**src/rtl/spawn_rand.sv**
```systemverilog
// Asteroid spawn generator: draws LFSR bits into a candidate (x, y, heading),
// rejects off-screen or near-ship candidates, retries, then falls back to a corner.
module spawn_rand #(
  parameter int LFSR_W    = 10,
  parameter int X_W       = 10,
  parameter int Y_W       = 9,
  parameter int X_MAX     = 639,
  parameter int Y_MAX     = 479,
  parameter int SAFE_R    = 64,
  parameter int MAX_TRIES = 15
) (
  input  logic              clk,
  input  logic              reset_n,
  input  logic              seed_init,
  output logic              lfsr_init,
  output logic              lfsr_en,
  input  logic [LFSR_W-1:0] lfsr_q,
  input  logic              req,
  input  logic [X_W-1:0]    ship_x,
  input  logic [Y_W-1:0]    ship_y,
  output logic              busy,
  output logic              spawn_valid,
  input  logic              spawn_ready,
  output logic [X_W-1:0]    spawn_x,
  output logic [Y_W-1:0]    spawn_y,
  output logic [2:0]        spawn_dir,
  output logic              spawn_fallback,
  output logic [1:0]        state_dbg
);

  // Handshake: a result transfers on a rising clk edge where spawn_valid and
  // spawn_ready are both high; spawn_* stay stable while spawn_valid waits.

  localparam int ACC_W = X_W + Y_W + 3;
  localparam int BC_W  = $clog2(ACC_W + 1);
  localparam int TC_W  = (MAX_TRIES > 1) ? $clog2(MAX_TRIES) : 1;

  localparam logic [X_W:0]      X_MAX_V  = X_MAX[X_W:0];
  localparam logic [Y_W:0]      Y_MAX_V  = Y_MAX[Y_W:0];
  localparam logic [X_W:0]      X_HALF_V = X_MAX_V >> 1;
  localparam logic [Y_W:0]      Y_HALF_V = Y_MAX_V >> 1;
  localparam logic [X_W:0]      SAFE_X_V = SAFE_R[X_W:0];
  localparam logic [Y_W:0]      SAFE_Y_V = SAFE_R[Y_W:0];
  localparam logic [BC_W-1:0]   BC_LAST  = BC_W'(ACC_W - 1);
  localparam logic [TC_W-1:0]   TRY_LAST = TC_W'(MAX_TRIES - 1);

  typedef enum logic [1:0] {
    S_IDLE   = 2'd0,
    S_GATHER = 2'd1,
    S_CHECK  = 2'd2,
    S_OUT    = 2'd3
  } state_t;

  state_t          state_q, state_d;
  logic [ACC_W-1:0] acc_q, acc_d;
  logic [BC_W-1:0] bit_q, bit_d;
  logic [TC_W-1:0] try_q, try_d;
  logic [X_W-1:0]  shx_q, shx_d;
  logic [Y_W-1:0]  shy_q, shy_d;
  logic [X_W-1:0]  sx_q, sx_d;
  logic [Y_W-1:0]  sy_q, sy_d;
  logic [2:0]      sdir_q, sdir_d;
  logic            sfb_q, sfb_d;

  logic [X_W-1:0] cand_x;
  logic [Y_W-1:0] cand_y;
  logic [2:0]     cand_dir;
  logic [X_W:0]   ext_x, ext_sx, dx;
  logic [Y_W:0]   ext_y, ext_sy, dy;
  logic           off_screen, in_safe, reject;
  logic           lfsr_unused;

  assign lfsr_unused = ^lfsr_q[LFSR_W-1:1];

  // First drawn bit lands at the accumulator MSB, so x occupies the top field.
  assign cand_x   = acc_q[ACC_W-1 -: X_W];
  assign cand_y   = acc_q[Y_W+2 -: Y_W];
  assign cand_dir = acc_q[2:0];

  assign ext_x  = {1'b0, cand_x};
  assign ext_sx = {1'b0, shx_q};
  assign ext_y  = {1'b0, cand_y};
  assign ext_sy = {1'b0, shy_q};
  assign dx     = (ext_x >= ext_sx) ? (ext_x - ext_sx) : (ext_sx - ext_x);
  assign dy     = (ext_y >= ext_sy) ? (ext_y - ext_sy) : (ext_sy - ext_y);

  assign off_screen = (ext_x > X_MAX_V) || (ext_y > Y_MAX_V);
  assign in_safe    = (dx < SAFE_X_V) && (dy < SAFE_Y_V);
  assign reject     = off_screen || in_safe;

  always_comb begin
    state_d = state_q;
    acc_d   = acc_q;
    bit_d   = bit_q;
    try_d   = try_q;
    shx_d   = shx_q;
    shy_d   = shy_q;
    sx_d    = sx_q;
    sy_d    = sy_q;
    sdir_d  = sdir_q;
    sfb_d   = sfb_q;
    lfsr_en = 1'b0;

    case (state_q)
      S_IDLE: begin
        if (req) begin
          shx_d   = ship_x;
          shy_d   = ship_y;
          try_d   = '0;
          bit_d   = '0;
          state_d = S_GATHER;
        end
      end
      S_GATHER: begin
        lfsr_en = 1'b1;
        acc_d   = {acc_q[ACC_W-2:0], lfsr_q[0]};
        if (bit_q == BC_LAST) begin
          bit_d   = '0;
          state_d = S_CHECK;
        end else begin
          bit_d = bit_q + 1'b1;
        end
      end
      S_CHECK: begin
        if (!reject) begin
          sx_d    = cand_x;
          sy_d    = cand_y;
          sdir_d  = cand_dir;
          sfb_d   = 1'b0;
          state_d = S_OUT;
        end else if (try_q != TRY_LAST) begin
          try_d   = try_q + 1'b1;
          bit_d   = '0;
          state_d = S_GATHER;
        end else begin
          // Corner on the far side of the ship from its screen half.
          sx_d    = ({1'b0, shx_q} < X_HALF_V) ? X_MAX_V[X_W-1:0] : '0;
          sy_d    = ({1'b0, shy_q} < Y_HALF_V) ? Y_MAX_V[Y_W-1:0] : '0;
          sdir_d  = cand_dir;
          sfb_d   = 1'b1;
          state_d = S_OUT;
        end
      end
      S_OUT: begin
        if (spawn_ready) begin
          state_d = S_IDLE;
        end
      end
      default: state_d = S_IDLE;
    endcase

    // Reseed aborts everything, including an accept in the same cycle.
    if (seed_init) begin
      state_d = S_IDLE;
      lfsr_en = 1'b0;
      acc_d   = acc_q;
      bit_d   = '0;
      try_d   = try_q;
      shx_d   = shx_q;
      shy_d   = shy_q;
      sx_d    = sx_q;
      sy_d    = sy_q;
      sdir_d  = sdir_q;
      sfb_d   = sfb_q;
    end
  end

  always_ff @(posedge clk or negedge reset_n) begin
    if (!reset_n) begin
      state_q <= S_IDLE;
      acc_q   <= '0;
      bit_q   <= '0;
      try_q   <= '0;
      shx_q   <= '0;
      shy_q   <= '0;
      sx_q    <= '0;
      sy_q    <= '0;
      sdir_q  <= '0;
      sfb_q   <= 1'b0;
    end else begin
      state_q <= state_d;
      acc_q   <= acc_d;
      bit_q   <= bit_d;
      try_q   <= try_d;
      shx_q   <= shx_d;
      shy_q   <= shy_d;
      sx_q    <= sx_d;
      sy_q    <= sy_d;
      sdir_q  <= sdir_d;
      sfb_q   <= sfb_d;
    end
  end

  assign lfsr_init      = seed_init;
  assign busy           = (state_q != S_IDLE);
  assign spawn_valid    = (state_q == S_OUT) && !seed_init;
  assign spawn_x        = sx_q;
  assign spawn_y        = sy_q;
  assign spawn_dir      = sdir_q;
  assign spawn_fallback = sfb_q;
  assign state_dbg      = state_q;

endmodule

```
**config.mk**
```make
export PLATFORM = ihp-sg13g2
export DESIGN_NAME = spawn_rand
export DESIGN_NICKNAME = d
export VERILOG_FILES = /design/src/rtl/spawn_rand.sv
export SDC_FILE = /design/constraint.sdc
export NUM_CORES = 1
export LEC_CHECK = 0
export BUFFER_PORTS_ARGS = -buffer_cell sg13g2_buf_4
export CAP_MARGIN = 15
export CORE_MARGIN = 20
export CORE_UTILIZATION = 53
export CTS_CLUSTER_DIAMETER = 30
export DETAILED_ROUTE_END_ITERATION = 16
export PLACE_DENSITY = 0.77
export SETUP_SLACK_MARGIN = 0.3
export SLEW_MARGIN = 30
export SYNTH_ARGS = -nofsm -noshare
export SYNTH_HDL_FRONTEND = slang
export SYNTH_SLANG_ARGS = --single-unit
export TNS_END_PERCENT = 5
```
**constraint.sdc**
```tcl
create_clock -name clk -period 2.03 [get_ports clk]
set_input_delay 0.3045 -clock clk [delete_from_list [all_inputs] [get_ports clk]]
set_output_delay 0.3045 -clock clk [all_outputs]
set_load 0.03 [all_outputs]
```
==> impl_metrics.yaml, run 1 <==
die:
  nWellTaps: 0
  die_area_um2: 27100
  placementRows: 32
  core_region_area_um2: 15000
  die_w_um: 165
  io_pins: 63
  die_height_um: 165
  start_util_pct: 54.7
clock_tree:
  clkTransAtPathRegs_ns: 0.03
  htree_levels: 4
  cts_tree: "done"
  root_buffer: "buf_4"
  hold_buffers: 0
  clockBufferDepth: 2
  cts.sinks: 75
  cts_made_buffers: 17
  clkLatencyLatePin_ns: 0.33
placed_design:
  pre_cts_slack_ns: -0.0288
  hpwl_um: 13400
  placed_cell_area_um2: 9460
  port_buffers: 53
  dp_cells: 654
  gp_congestion: 0.540
setup_path:
  cp_data_arrival_time_ns: 2.20
  crit_chain: "buf_2 > and2_1 > a221oi_1 > a221oi_1 > buf_2 > buf_1 > nor3_1 > or4_1 > and4_1 > and4_2 > and3_1 > nor3_2 > buf_8 > a221oi_1"
  critical_path_required_ns: 2.21
  critPathTopFamily: "simple AND/OR/NAND/NOR gates"
  critPathMaxStageDelay_ns: 0.22
  cp-start-kind: "flip-flop"
  worst-path-buf-inv: 4
  crit_path_top_delay_cell: "and4_2"
  crit_fanout: 8
  worst_path_most_repeated_cell: "a221oi_1"
  critPathCaptureType: "flip-flop"
  critPathKind: "reg2reg"
power:
  power_density_nw_per_um2: 777
  finalPower_w: 0.00777
  p_leak_nw: 385
  irDropWorstVdd_mv: 12.2
sta:
  fin_worst_skew_ns: 0.00462
  setup_violations: 0
  drv_fanout: 1
  worst_slew_pin_slew_ns: 0.259
  rsz0062_at_grt: "yes"
  min_period_ns: 2.01
  slew-limit-headroom_pct: 89.7
  slew_viol_final: 0
  finalHoldViolCount: 0
  max_freq_mhz: 497
  fin_crit_sh_pct: 99.1
  fin_ws_ns: 0.0184
detailed_routing:
  num_vias: 4367
  viasPerCell: 6.39
  first_pass_iters: 4
  postRouteAntennaNets: 0
  wl_metal2_um: 8900
  routed_wl_um: 17000
  wire_per_inst_um: 24.9
  metal3_length_um: 7400
  drtIter0Drc: 289
  wl_metal4_um: 665
  drc: 0
synthesis:
  synth_cell_types: 35
  synthCells: 530
  syn_nets: 564
  yosysWarnings: 1
  yosysSeqAreaShare_pct: 44.7
  netlist_area_um2: 8220
  syn_area_per_cell_um2: 15.5
  synth_seq_cells: 75
cells_and_area:
  layout.nets: 714
  drive_above_1_share_pct: 17.3
  n_fill_cell: 729
  antenna_cells: 0
  area_delta_synth_final_pct: 21.5
  layout.cells.non_filler: 683
  design_area_um2: 9990
global_routing:
  grt_max_degree: 17
  grt_pass1_wl_um: 27400
  antenna_found_initial: 0
  overflow: 0
  grtUsageTotal_pct: 8.76
  grt_pass1_vias: 4406
worst_hold_path:
  min_path_type: "in2reg"
status:
  outcome: "finished with violations"
  failed_checks: "max-fanout violations"
flow_run:
  cap_violations: 0
synthesized netlist by cell type:
cell type	instances	area share [%]
a221oi_1	30	5.3
nor2_1	30	2.6
nand2_1	45	4.0
a21oi_1	31	3.4
nand2b_2	4	0.71
o21ai_1	52	5.7
or2_1	7	0.77
xor2_1	1	0.18
nor3_2	1	0.20
nand2b_1	18	2.0
nor4_2	2	0.53
nor4_1	2	0.26
nor3_1	15	1.7
buf_8	5	1.4
a21o_1	9	1.4
nand3_1	14	1.5
inv_1	52	3.4
and2_1	7	0.77
buf_4	6	1.1
and3_1	2	0.31
nand3b_1	5	0.77
or4_1	2	0.35
buf_2	7	0.77
or3_1	2	0.31
a21oi_2	1	0.18
a22oi_1	11	1.5
xnor2_1	3	0.53
nor2b_2	3	0.46
mux2_1	29	6.4
inv_2	2	0.18
nor2b_1	22	2.4
buf_1	17	1.5
and4_1	6	1.1
nand4_1	12	1.6
dfrbpq_1	75	45
cell usage in the layout, fill, tap and decap left out, types with 18 or more instances in the layout:
| cell type | count |
|---|---|
| buf_1 | 91 |
| nor2b_1 | 20 |
| mux2_1 | 29 |
| dfrbpq_1 | 70 |
| inv_1 | 55 |
| nor2_1 | 30 |
| a21oi_1 | 30 |
| buf_4 | 57 |
| nand2_1 | 44 |
| nand2b_1 | 18 |
| buf_8 | 20 |
| o21ai_1 | 52 |
| a221oi_1 | 30 |
timing repair:
item,CTS,global route
setup buffers,5,2
endpoints found under the hold margin,0,0
pin swaps,7,10
setup endpoints to repair,33,33
resized for setup,5,12
sequential cells by signal, summed over array words and instances, names as in the netlist:
| signal | flops |
|---|---|
| acc_q | 22 |
| shx_q | 10 |
| spawn_x | 10 |
| shy_q | 9 |
| spawn_y | 9 |
| bit_q | 5 |
| try_q | 4 |
| spawn_dir | 3 |
| state_dbg | 2 |
| spawn_fallback | 1 |
where the power goes:
group / internal (W) / switching [W] / total, W
clock network: 0.000601 / 0.000414 / 0.00102
registers: 0.00291 / 0.000381 / 0.00329
logic: 0.00159 / 0.00188 / 0.00346
final timing paths:
kind / start / slack (ns) / endpoint / depth (start not counted)
setup / recovery: shy_q[0] / 0.02 / spawn_y[1] / 14
hold / removal: ship_x[1] / 0.16 / shx_q[1] / 2
setup reg to reg: shy_q[0] / 0.02 / spawn_y[1] / 14
hold reg to reg: spawn_y[3] / 0.30 / spawn_y[3] / 2
max in group asynchronous: reset_n / 1.28 / spawn_y[8] / 4
min in group asynchronous: reset_n / 0.19 / acc_q[16] / 1
per-stage QoR:
step / TNS (ns) / hold WS (ns) / util [%]
after detailed placement: -0.328 / 0.296 / 62.9
after floorplan: 0 / 0.272 / -
after global placement: 0 / 0.287 / 62.8
final: 0 / 0.161 / 66.4
after global routing: -2.30 / 0.134 / 66.4
after CTS: 0 / 0.150 / 66.1
layout make-up:
class	count	area, um2	share of cell area [%]
clock buffers	17	392	3.92
clock inverters	5	27.2	0.272
inverters	54	301	3.01
multi-input cells	366	3880	38.9
flip-flops and latches	75	3680	36.9
repair buffers	166	1700	17.1
cells by family after synthesis:
| logic type | after synthesis | share of synthesized area, % |
|---|---|---|
| AND/OR/NAND/NOR | 199 | 22.3 |
| AO/OA/AOI/OAI | 134 | 17.5 |
| buffers and inverters | 89 | 8.39 |
| flip-flops | 75 | 44.7 |
| multiplexers | 29 | 6.40 |
| XOR/XNOR | 4 | 0.706 |
routing by layer:
metal	up-vias	GRT usage [%]	share of wire, %
Metal1	2231	-	-
Metal2	1986	22.3	52
Metal3	146	13.8	44
Metal4	4	0	3.9
Metal5	-	0	0.065
Note: power is estimated with default switching activity, not from simulation.
==> run 2, diff against run 1 <==
ABC_AREA = 1   (was default)
PLACE_DENSITY = 0.78   (was 0.77)
==> run 2 against run 1 <==
The run still ends with max-fanout violations unresolved. Core utilization up 1.4 points. Setup slack better by 0.0082 ns. First-iteration DRC count down 45%. Sequential power down 12%. Routed wire length down 16%. Clock power down 3%. Final area down 2.6%. Highest routed layer is now Metal4. Sequential share of layout area up 1.1 points. Sequential cell count unchanged. Combinational power down 43%. Non-clock buffer count down 36.
==> impl_metrics.yaml, run 2 <==
detailed_routing:
  drtIter0Drc: 160
  viasPerCell: 5.51
  num_vias: 3901
  routed_wl_um: 14300
  drc: 0
  first_pass_iters: 5
  postRouteAntennaNets: 0
  wire_per_inst_um: 20.2
cells_and_area:
  n_fill_cell: 723
  drive_above_1_share_pct: 27.5
  area_delta_synth_final_pct: 21.5
  final_common_cell: "nand2_1"
  layout_common_cells: "nand2_1 (110), inv_1 (69), dfrbpq_1 (65)"
  antenna_cells: 0
  layout.nets: 739
  top_register: "acc_q"
  design_area_um2: 9730
  largest_register_ffs: 22
global_routing:
  grtUsageTotal_pct: 7.35
  overflow: 0
  grt_max_degree: 17
  grt_pass1_wl_um: 22700
  grt_pass1_vias: 3849
  antenna_found_initial: 0
die:
  placementRows: 31
  start_util_pct: 55.8
  die_area_um2: 26500
  nWellTaps: 0
  die_w_um: 163
  core_region_area_um2: 14300
  io_pins: 63
  die_height_um: 163
sta:
  fin_worst_skew_ns: 0.00265
  setup_violations: 0
  worst_slew_pin_slew_ns: 0.262
  slew_viol_final: 0
  fin_ws_ns: 0.0266
  min_period_ns: 2.00
  rsz0062_at_grt: "yes"
  finalHoldViolCount: 0
  drv_fanout: 1
  slew-limit-headroom_pct: 89.5
  max_freq_mhz: 499
  fin_crit_sh_pct: 98.7
flow_run:
  cap_violations: 0
synthesis:
  synth_area_leader_cell: "dfrbpq_1"
  synth_xor_area_share_pct: 0.725
  synth_most_common_cell: "nand2_1"
  syn_area_per_cell_um2: 13.9
  synth_flop_cell: "dfrbpq_1"
  yosys.area_share.simple_pct: 28.9
  synth.area.mux_share_pct: 0.453
  synth_seq_cells: 75
  synth_cell_types: 31
  yosysWarnings: 1
  synth.area.top_cells: "dfrbpq_1 (46%), nand2_1 (10%), o21ai_1 (6.8%)"
  netlist_top_cells_count: "nand2_1 (115), dfrbpq_1 (75), inv_1 (67), nor2_1 (63), o21ai_1 (60)"
  synth-compound-area-share_pct: 13.8
  synthCells: 574
  syn_nets: 608
  yosysSeqAreaShare_pct: 45.9
  netlist_area_um2: 8010
  yosys.area.top_type_share_pct: 45.9
  synth_comb_area_leader: "simple AND/OR/NAND/NOR gates"
placed_design:
  gp_congestion: 0.534
  port_buffers: 53
  placed_cell_area_um2: 8820
  hpwl_um: 10900
  pre_cts_slack_ns: 0.00452
clock_tree:
  clkLatencyLatePin_ns: 0.33
  root_buffer: "buf_4"
  clockBufferDepth: 2
  clkTransAtPathRegs_ns: 0.03
  cts_made_buffers: 17
  htree_levels: 4
  cts_tree: "done"
  cts.sinks: 75
setup_path:
  reg2reg_from: "acc_q[15]"
  cp-start-kind: "flip-flop"
  critPathKind: "reg2reg"
  r2r-end: "spawn_x[3]"
  ff2ff_path_depth: 25
  crit_fanout: 3
  reg2reg_slack_ns: 0.03
  endpoint: "spawn_x[3]"
  critical_path_required_ns: 2.24
  critPathCaptureType: "flip-flop"
  cp_data_arrival_time_ns: 2.21
  cp-startpoint: "acc_q[15]"
power:
  power_density_nw_per_um2: 602
  p_leak_nw: 357
  irDropWorstVdd_mv: 9.89
  power.switching_w: 0.00176
  p_int_w: 0.00409
  comb_power_share_pct: 33.4
  p_sw_share_pct: 30.1
  p_clk_share_pct: 16.8
  seqPwrFrac_pct: 49.7
status:
  failed_checks: "max-fanout violations"
  outcome: "finished with violations"
worst_hold_path:
  min_path_type: "in2reg"
==> run 2: cells by family (layout without fill, tap and decap cells) <==
family,count (synthesis),count (layout)
mux,2,2
buf+inv,103,237
xor+xnor,4,4
simple gates,276,276
compound gates,114,114
flops,75,75
==> run 2: worst min path at each step <==
stage / from / endpoint / slack (ns) / cells after the start
after floorplan: bit_q[2] / bit_q[2] / 0.27 / 2
after global placement: acc_q[6] / acc_q[6] / 0.28 / 2
after detailed placement: acc_q[6] / acc_q[6] / 0.28 / 2
after CTS: ship_y[2] / shy_q[2] / 0.14 / 3
after global routing: ship_y[8] / shy_q[8] / 0.13 / 2
final: ship_x[2] / shx_q[2] / 0.15 / 3
==> run 2: metal layers <==
layer | vias up | wire length (um) | track usage, %
Metal5 | - | 0 | 0
Metal4 | 0 | 467 | 0.190
Metal3 | 89 | 6420 | 11.8
Metal2 | 1670 | 7440 | 18.1
Metal1 | 2142 | - | -
==> run 2: final cells by class <==
type | instances | area [um2] | share of cell area [%]
clock buffers | 17 | 392 | 4.03
inverters | 85 | 526 | 5.41
clock inverters | 5 | 27.2 | 0.280
flip-flops and latches | 75 | 3690 | 37.9
repair buffers | 130 | 1530 | 15.7
multi-input cells | 396 | 3570 | 36.7
==> run 2: what timing repair did <==
action	CTS	global route
pin swaps	8	17
endpoints found under the setup margin	33	33
setup buffers	9	22
endpoints found under the hold margin	0	0
cloned	0	0
hold buffers	0	0
resized for setup	35	20
==> run 2: critical path, cell delays in order (launching register included) <==
cell      delay [ns]
dfrbpq_2        0.22
inv_4           0.04
buf_1           0.06
buf_1           0.07
buf_1           0.07
buf_1           0.07
buf_1           0.07
buf_1           0.06
buf_1           0.07
buf_1           0.06
buf_1           0.06
buf_1           0.06
buf_1           0.06
buf_1           0.06
buf_1           0.07
buf_1           0.07
buf_1           0.07
buf_1           0.06
buf_1           0.07
buf_1           0.07
buf_1           0.07
buf_1           0.08
buf_2           0.09
o21ai_1         0.10
nor2_1          0.06
a21oi_2         0.05
==> run 2: power groups by stage <==
stage	Combinational, W	Clock, W	Sequential, W
after floorplan	0.00112	0	0.00307
after global placement	0.00178	0	0.00292
after detailed placement	0.00183	0	0.00293
after CTS	0.00190	0.00101	0.00292
after global routing	0.00217	0.00107	0.00296
final	0.00196	0.000985	0.00291
==> run 2: stage by stage <==
stage,cells,total power [W],hold WS (ns),util (%),setup TNS (ns)
final,708,0.00586,0.152,67.9,0
after CTS,686,0.00582,0.142,65.9,0
after detailed placement,655,0.00476,0.282,61.5,0
after floorplan,574,0.00418,0.266,-,0
after global routing,708,0.00620,0.134,67.9,-0.580
after global placement,655,0.00470,0.279,61.5,0
==> run 3, diff against run 2 <==
clock period = 1.7 ns   (was 2.03 ns; I/O delays follow)
==> run 3 against run 2 <==
The run ends with max-fanout violations, negative setup slack unresolved. Fmax increased by 0.56%. Hold slack lost 0.054 ns. Clock skew up 0.0038 ns. Global-route usage up 0.67 points. Register-to-register slack worse by 0.32 ns. Combinational power is 38% higher. Setup slack got worse by 0.32 ns. Die area stayed put. Largest cell class unchanged.
==> impl_metrics.yaml, run 3 (same netlist as run 2, synthesis figures left out) <==
status:
  outcome: "finished with violations"
  failed_checks: "max-fanout violations, negative setup slack"
clock_tree:
  clockBufferDepth: 2
  root_buffer: "buf_4"
  clkLatencyLatePin_ns: 0.34
  cts.sinks: 75
  cts_tree: "done"
  htree_levels: 4
  cts_made_buffers: 17
  clkTransAtPathRegs_ns: 0.03
  hold_buffers: 0
cells_and_area:
  layout.cells.non_filler: 798
  drive_above_1_share_pct: 26.9
  n_fill_cell: 657
  largest_register_ffs: 22
  final_common_cell: "buf_1"
  finish.utilization_pct: 72.7
  layout_common_cells: "buf_1 (144), nand2_1 (105), inv_1 (69)"
  top_register: "acc_q"
  area_delta_synth_final_pct: 30.2
  antenna_cells: 0
  layout.nets: 820
power:
  power_density_nw_per_um2: 715
  p_leak_nw: 324
  irDropWorstVdd_mv: 14.0
placed_design:
  dp_cells: 753
  gp_congestion: 0.533
  port_buffers: 53
  hpwl_um: 11800
worst_hold_path:
  min_path_type: "in2reg"
detailed_routing:
  num_vias: 4307
  metal3_length_um: 6580
  wire_per_inst_um: 18.9
  postRouteAntennaNets: 0
  drc: 0
  routed_wl_um: 15100
  wl_metal4_um: 619
  wl_metal2_um: 7900
  drtIter0Drc: 240
  first_pass_iters: 4
  viasPerCell: 5.40
sta:
  max_freq_mhz: 502
  fin_crit_sh_pct: 117
  setup_violations: 33
  rsz0062_at_grt: "yes"
  finalHoldViolCount: 0
  fin_worst_skew_ns: 0.00641
  slew-limit-headroom_pct: 91.0
  slew_viol_final: 0
  worst_slew_pin_slew_ns: 0.226
  min_period_ns: 1.99
  setup_tns_ns: -7.29
  drv_fanout: 1
  fin_ws_ns: -0.292
global_routing:
  grt_pass1_wl_um: 24700
  grt_pass1_vias: 4232
  antenna_found_initial: 0
  grt_max_degree: 17
  grtUsageTotal_pct: 8.02
  overflow: 0
die:
  die_area_um2: 26500
  placementRows: 31
  die_w_um: 163
  start_util_pct: 55.8
  nWellTaps: 0
  die_height_um: 163
  core_region_area_um2: 14300
  io_pins: 63
setup_path:
  cp-start-kind: "flip-flop"
  critical_path_required_ns: 1.92
  critPathCaptureType: "flip-flop"
  crit_fanout: 8
  critPathKind: "reg2reg"
  cp_data_arrival_time_ns: 2.21
flow_run:
  cap_violations: 0
run 3: cell count changes in the layout (fill, tap and decap cells not counted), moves of 4 or more:
cell | previous run | this run
buf_1 | 64 | 144
buf_2 | 2 | 8
buf_8 | 22 | 26
dfrbpq_1 | 65 | 60
dfrbpq_2 | 10 | 15
nand2_1 | 110 | 105
nand2_2 | 39 | 44
run 3: power by group:
part           switching, W  internal, W
sequential         0.000263      0.00321
clock              0.000487     0.000777
combinational       0.00151      0.00120
run 3: stage by stage:
step           hold WS, ns  instance area (um2)  setup WS (ns)  power [W]
2_1_floorplan        0.266                 8020         0.0294    0.00500
3_3_place_gp         0.280                 9600         -0.166    0.00592
3_5_place_dp         0.282                 9610         -0.309    0.00602
4_1_cts             0.0813                10300         -0.233    0.00743
5_1_grt             0.0683                10400         -0.479    0.00790
6_report            0.0986                10400         -0.292    0.00745
run 3: cell type report:
class                      count  area [um2]  area share [%]
sequential                    75        3700            35.5
multi-input combinational    396        3580            34.4
timing repair buffer         211        2130            20.4
inverter                      85         526            5.05
clock buffer                  26         457            4.39
clock inverter                 5        27.2           0.261
run 3: per-layer routing:
layer	part of all wire (%)	track usage, %	vias up
Metal4	4.1	0.0691	0
Metal5	0	0	-
Metal2	52	20.2	1873
Metal3	44	12.7	119
Metal1	-	-	2315
run 3: critical path, stage by stage (launching register included):
cell      delay (ns)
dfrbpq_2        0.21
inv_4           0.03
nor2_2          0.04
nor2_2          0.08
nand2_2         0.07
nor2_2          0.08
nand2_2         0.05
nand2_2         0.04
nand2_2         0.05
nand2_2         0.04
nand2_2         0.09
nand2_2         0.05
nand2_2         0.05
nand3_1         0.05
nand2_2         0.05
xnor2_1         0.12
nand2_2         0.05
nand2_2         0.06
nand2_2         0.04
nand3_1         0.11
buf_2           0.11
buf_8           0.09
buf_4           0.08
buf_8           0.08
buf_1           0.07
a21oi_2         0.06
run 3: what timing repair did:
item	CTS	global route
pin swaps	21	16
endpoints found under the setup margin	33	33
resized for setup	33	16
setup buffers	10	4
run 3: path summary, 6_finish.rpt:
kind	startpoint	endpoint	slack, ns	cells past startpoint
max reg2reg	acc_q[15]	spawn_x[0]	-0.29	25
min	ship_y[0]	shy_q[0]	0.1	3
max	acc_q[15]	spawn_x[0]	-0.29	25
max in group asynchronous	reset_n	acc_q[1]	1.05	3
min in group asynchronous	reset_n	bit_q[1]	0.13	1
min reg2reg	acc_q[2]	acc_q[2]	0.29	2
